--- src/rtl/hb_fetch_sequencer.sv ---
// Boot copy, instruction fetch and execute-phase sequencer.
// Owns the PC, phase counter and opcode latch; ucode steers it through strobes.
module hb_fetch_sequencer #(
    parameter int unsigned DATA_W   = 8,
    parameter int unsigned ADDR_W   = 12,
    parameter int unsigned PHASE_W  = 4,
    parameter int unsigned BOOT_LEN = 4096
) (
    input  logic               clk,
    input  logic               rst,
    input  logic               mem_rdy,
    input  logic [DATA_W-1:0]  databus,
    input  logic               phase_reset_req,
    input  logic               pc_load,
    input  logic [ADDR_W-1:0]  pc_load_val,
    input  logic               pc_inc,
    input  logic               halt_req,
    input  logic               run,
    output logic [ADDR_W-1:0]  pc,
    output logic [PHASE_W-1:0] phase,
    output logic [DATA_W-1:0]  instruction,
    output logic               boot_wr,
    output logic               boot_done,
    output logic               fetch_en,
    output logic               halted,
    output logic               phase_ovf
);

    localparam logic [ADDR_W-1:0]  BOOT_LAST = ADDR_W'(BOOT_LEN - 1);
    localparam logic [PHASE_W-1:0] PMAX      = '1;

    typedef enum logic [2:0] {
        S_BOOT,
        S_BOOT_END,
        S_FETCH,
        S_EXEC,
        S_HALT
    } state_t;

    state_t              r_state;
    state_t              w_state_nx;
    logic [ADDR_W-1:0]   r_pc;
    logic [ADDR_W-1:0]   w_pc_nx;
    logic [PHASE_W-1:0]  r_phase;
    logic [PHASE_W-1:0]  w_phase_nx;
    logic [DATA_W-1:0]   r_instr;
    logic [DATA_W-1:0]   w_instr_nx;
    logic                r_boot_done;
    logic                w_boot_done_nx;
    logic                r_phase_ovf;
    logic                w_phase_ovf_nx;

    // State and datapath registers
    always_ff @(posedge clk) begin
        if (rst) begin
            r_state     <= S_BOOT;
            r_pc        <= '0;
            r_phase     <= '0;
            r_instr     <= '0;
            r_boot_done <= 1'b0;
            r_phase_ovf <= 1'b0;
        end else begin
            r_state     <= w_state_nx;
            r_pc        <= w_pc_nx;
            r_phase     <= w_phase_nx;
            r_instr     <= w_instr_nx;
            r_boot_done <= w_boot_done_nx;
            r_phase_ovf <= w_phase_ovf_nx;
        end
    end

    // Next-state and datapath update
    always_comb begin
        w_state_nx     = r_state;
        w_pc_nx        = r_pc;
        w_phase_nx     = r_phase;
        w_instr_nx     = r_instr;
        w_boot_done_nx = r_boot_done;
        w_phase_ovf_nx = r_phase_ovf;

        case (r_state)
            S_BOOT: begin
                if (mem_rdy) begin
                    if (r_pc == BOOT_LAST) begin
                        w_pc_nx    = '0;
                        w_state_nx = S_BOOT_END;
                    end else begin
                        w_pc_nx = r_pc + ADDR_W'(1);
                    end
                end
            end
            S_BOOT_END: begin
                w_boot_done_nx = 1'b1;
                w_state_nx     = S_FETCH;
            end
            S_FETCH: begin
                if (mem_rdy) begin
                    w_instr_nx = databus;
                    w_pc_nx    = r_pc + ADDR_W'(1);
                    w_phase_nx = PHASE_W'(1);
                    w_state_nx = S_EXEC;
                end
            end
            S_EXEC: begin
                // halt beats the wait state; a stalled cycle drops all strobes
                if (halt_req) begin
                    w_state_nx = S_HALT;
                end else if (mem_rdy) begin
                    if (pc_load) begin
                        w_pc_nx = pc_load_val;
                    end else if (pc_inc) begin
                        w_pc_nx = r_pc + ADDR_W'(1);
                    end
                    if (phase_reset_req) begin
                        w_phase_nx = '0;
                        w_state_nx = S_FETCH;
                    end else if (r_phase == PMAX) begin
                        w_phase_ovf_nx = 1'b1;
                        w_phase_nx     = '0;
                        w_state_nx     = S_FETCH;
                    end else begin
                        w_phase_nx = r_phase + PHASE_W'(1);
                    end
                end
            end
            S_HALT: begin
                if (run) begin
                    w_phase_nx = '0;
                    w_state_nx = S_FETCH;
                end
            end
            default: begin
                w_state_nx = S_BOOT;
            end
        endcase
    end

    assign pc          = r_pc;
    assign phase       = r_phase;
    assign instruction = r_instr;
    assign boot_done   = r_boot_done;
    assign phase_ovf   = r_phase_ovf;
    assign boot_wr     = (r_state == S_BOOT) && mem_rdy;
    assign fetch_en    = (r_state == S_FETCH);
    assign halted      = (r_state == S_HALT);

endmodule

--- config.mk ---
export PLATFORM = ihp-sg13g2
export DESIGN_NAME = hb_fetch_sequencer
export DESIGN_NICKNAME = d
export VERILOG_FILES = /design/src/rtl/hb_fetch_sequencer.sv
export SDC_FILE = /design/constraint.sdc
export NUM_CORES = 1
export LEC_CHECK = 0
export ABC_AREA = 1
export BUFFER_PORTS_ARGS = -buffer_cell sg13g2_buf_2
export CAP_MARGIN = 15
export CORE_MARGIN = 20
export CORE_UTILIZATION = 35
export CTS_CLUSTER_SIZE = 6
export DETAILED_ROUTE_END_ITERATION = 7
export SKIP_CTS_REPAIR_TIMING = 1
export SLEW_MARGIN = 20
export SYNTH_ARGS = -nofsm -noshare
export SYNTH_HDL_FRONTEND = slang
export SYNTH_SLANG_ARGS = --single-unit
--- constraint.sdc ---
create_clock -name clk -period 2 [get_ports clk]
set_clock_uncertainty 0.15 [all_clocks]
set_input_delay 0.4 -clock clk [delete_from_list [all_inputs] [get_ports clk]]
set_output_delay 0.4 -clock clk [all_outputs]
set_load 0.005 [all_outputs]
==> reports/qor.yml <==
synth.cell_area_sq_mm: 0.00294
dieWidth_microns: 132
antenna_found_initial: 0
dieArea_sq_mm: 0.0173
crit_type: "flop to flop"
avgSynthCellArea_sq_um: 14.0
firstDrtPassIters: 4
synthTopCellsByArea: "dfrbpq_1, a21oi_1, inv_1, o21ai_1, nand2_1"
synth.yosys.seq_area_share_pct: 48.4
dpl.hpwl_microns: 5270
finalHoldViolations: 0
nWellTaps: 0
numCtsBuffers: 9
ys_seq_elements: 29
peakVddDrop_mv: 3.64
final_nets: 337
cts-root-buf: "buf_4"
r2r-end: "pc[6]"
wl_per_cell_microns: 20.6
drv_cap: 0
reg2reg_from: "r_state[1]"
n_antenna_cell: 0
grt_pass1_wl_microns: 10300
clock_latency_ns: 0.21
finalWirelength_microns: 6400
tns_ns: 0
slew_viol_final: 0
synthDistinctLibCells: 23
cts_tree: "built"
reg2regPathDepth: 7
grt_pass1_vias: 1678
drc: 0
io_pins: 57
wl_metal2_microns: 3720
min_path_type: "flop to flop"
crit_arrival_ns: 1.57
holdPathStages: 2
vias: 1600
fin_crit_ns: 1.64
gp_congestion: 0.476
dr_wl_metal4_microns: 131
clock.fmax_ghz: 0.609
portBuffers: 56
drive_above_1_share_pct: 25.5
timing.slew.headroom_pct: 89.8
cp-end-kind: "flop"
rows: 23
min_period_over_period_pct: 82.1
cts.sinks: 29
leakage_nw: 267
hold_end: "instruction[0]"
avgViaCountPerCell: 5.16
power_density_mw_per_mm2: 373
clockBufferDepth: 2
rrSetupSlack_ns: 0.36
rsz0062_at_grt: "false"
overflow: 0
fin_util_pct: 48.3
worst_pin_slew_ns: 0.255
status: "completed"
yosysTopAreaCell: "dfrbpq_1"
setup_viol: 0
critical_path.most_common_cell: "inv_1"
syn-instance-count: 209
drt_iter0_markers: 67
start_util_pct: 37.0
clkTransAtPathRegs_ns: 0.04
htree_num_levels: 3
synth_top_area_share_pct: 48.4
worst_ep_required_time_ns: 1.93
startpoint_type: "flop"
crit_buf_inv: 3
yosysMostFrequentCell: "inv_1"
core_sq_mm: 0.00793
worstHoldStart: "instruction[0]"
areaGrowthSynthToFinish_pct: 30.4
grt_use_total_pct: 5.40
synth_commonest_cells: "inv_1, a21oi_1, dfrbpq_1, nand2_1, o21ai_1"
wl_metal3_microns: 2540
critPathMaxStageDelay_ns: 0.23
path_max_fanout: 7
synthFlopType: "dfrbpq_1"
critPathSlowestCell: "dfrbpq_1"
crit_family: "buffers and inverters"
drv_fanout: 0
grt_max_degree: 9
detail-route-antenna-nets: 0
die_h_microns: 132
ys_warn_count: 1
crit_chain: "inv_1, nor3_2, nand2_1, inv_1, buf_1, o21ai_1, a221oi_1"
## metal layers
layer   global-route usage, %  vias to the layer above  part of all wire (%)
Metal5                      0                        -                     0
Metal4                      0                        0                   2.0
Metal3                   7.73                       20                    40
Metal2                   14.8                      691                    58
Metal1                      -                      889                     -
## metrics by stage
stage                     cells  hold slack (ns)  cell area [sq um]  setup WS, ns  total power [mW]
after global routing        310            0.161               3830         0.182              1.50
after detailed placement    298            0.129               3680         0.355              1.13
after floorplan             237            0.123               3140         0.639              1.03
final                       310            0.135               3830         0.359              1.43
after global placement      298            0.126               3680         0.356              1.12
after CTS                   310            0.141               3830         0.341              1.44
## worst reg2reg max path: cells and delay by family, from the launching register on
kind | cells | stage delay (ns)
and+or+nand+nor | 2 | 0.38
buffers and inverters | 3 | 0.47
AOI/OAI and AO/OA | 2 | 0.27
DFF | 1 | 0.23
## power by group
part           internal (mW)  switching [mW]
clock network          0.169           0.139
logic                 0.0999           0.138
registers              0.858          0.0234
## worst max-delay path by stage
| stage | start | cells after the start | to |
|---|---|---|---|
| after global routing | r_state[1] | 10 | r_state[0] |
| after floorplan | mem_rdy | 8 | pc[1] |
| final | r_state[1] | 7 | pc[6] |
| after global placement | mem_rdy | 8 | pc[4] |
| after detailed placement | r_state[1] | 7 | pc[6] |
| after CTS | r_state[1] | 7 | pc[6] |
## sequential cells by signal, summed over array words and instances, names as in the netlist
register,cells
pc,12
instruction,8
phase,4
r_state,3
boot_done,1
phase_ovf,1
## placed cells by master, fill, tap and decap left out, types with 9 or more instances in the layout
cell,netlist,final
o21ai_1,21,21
buf_2,1,56
a21oi_1,30,30
dfrbpq_1,29,29
buf_4,0,9
nor2_1,14,14
nand2_1,24,24
buf_1,4,10
tiehi,1,29
inv_1,35,38
## cell type report
| class | count | area (sq um) |
|---|---|---|
| clock inverters | 3 | 16.3 |
| repair buffers | 66 | 581 |
| inverters | 39 | 220 |
| flip-flops and latches | 29 | 1420 |
| tie cells | 29 | 210 |
| multi-input cells | 135 | 1250 |
| fillers | 511 | 4100 |
| clock buffers | 9 | 131 |
## logic make-up after synthesis
logic type | Yosys count | share of synthesized area [%]
AOI/OAI and AO/OA | 60 | 20.1
buffers and inverters | 44 | 8.78
other | 1 | 0.247
DFF | 29 | 48.4
xor gates and xnor gates | 1 | 0.494
and+or+nand+nor | 74 | 22.0
Power figures use the tool's default switching activity.
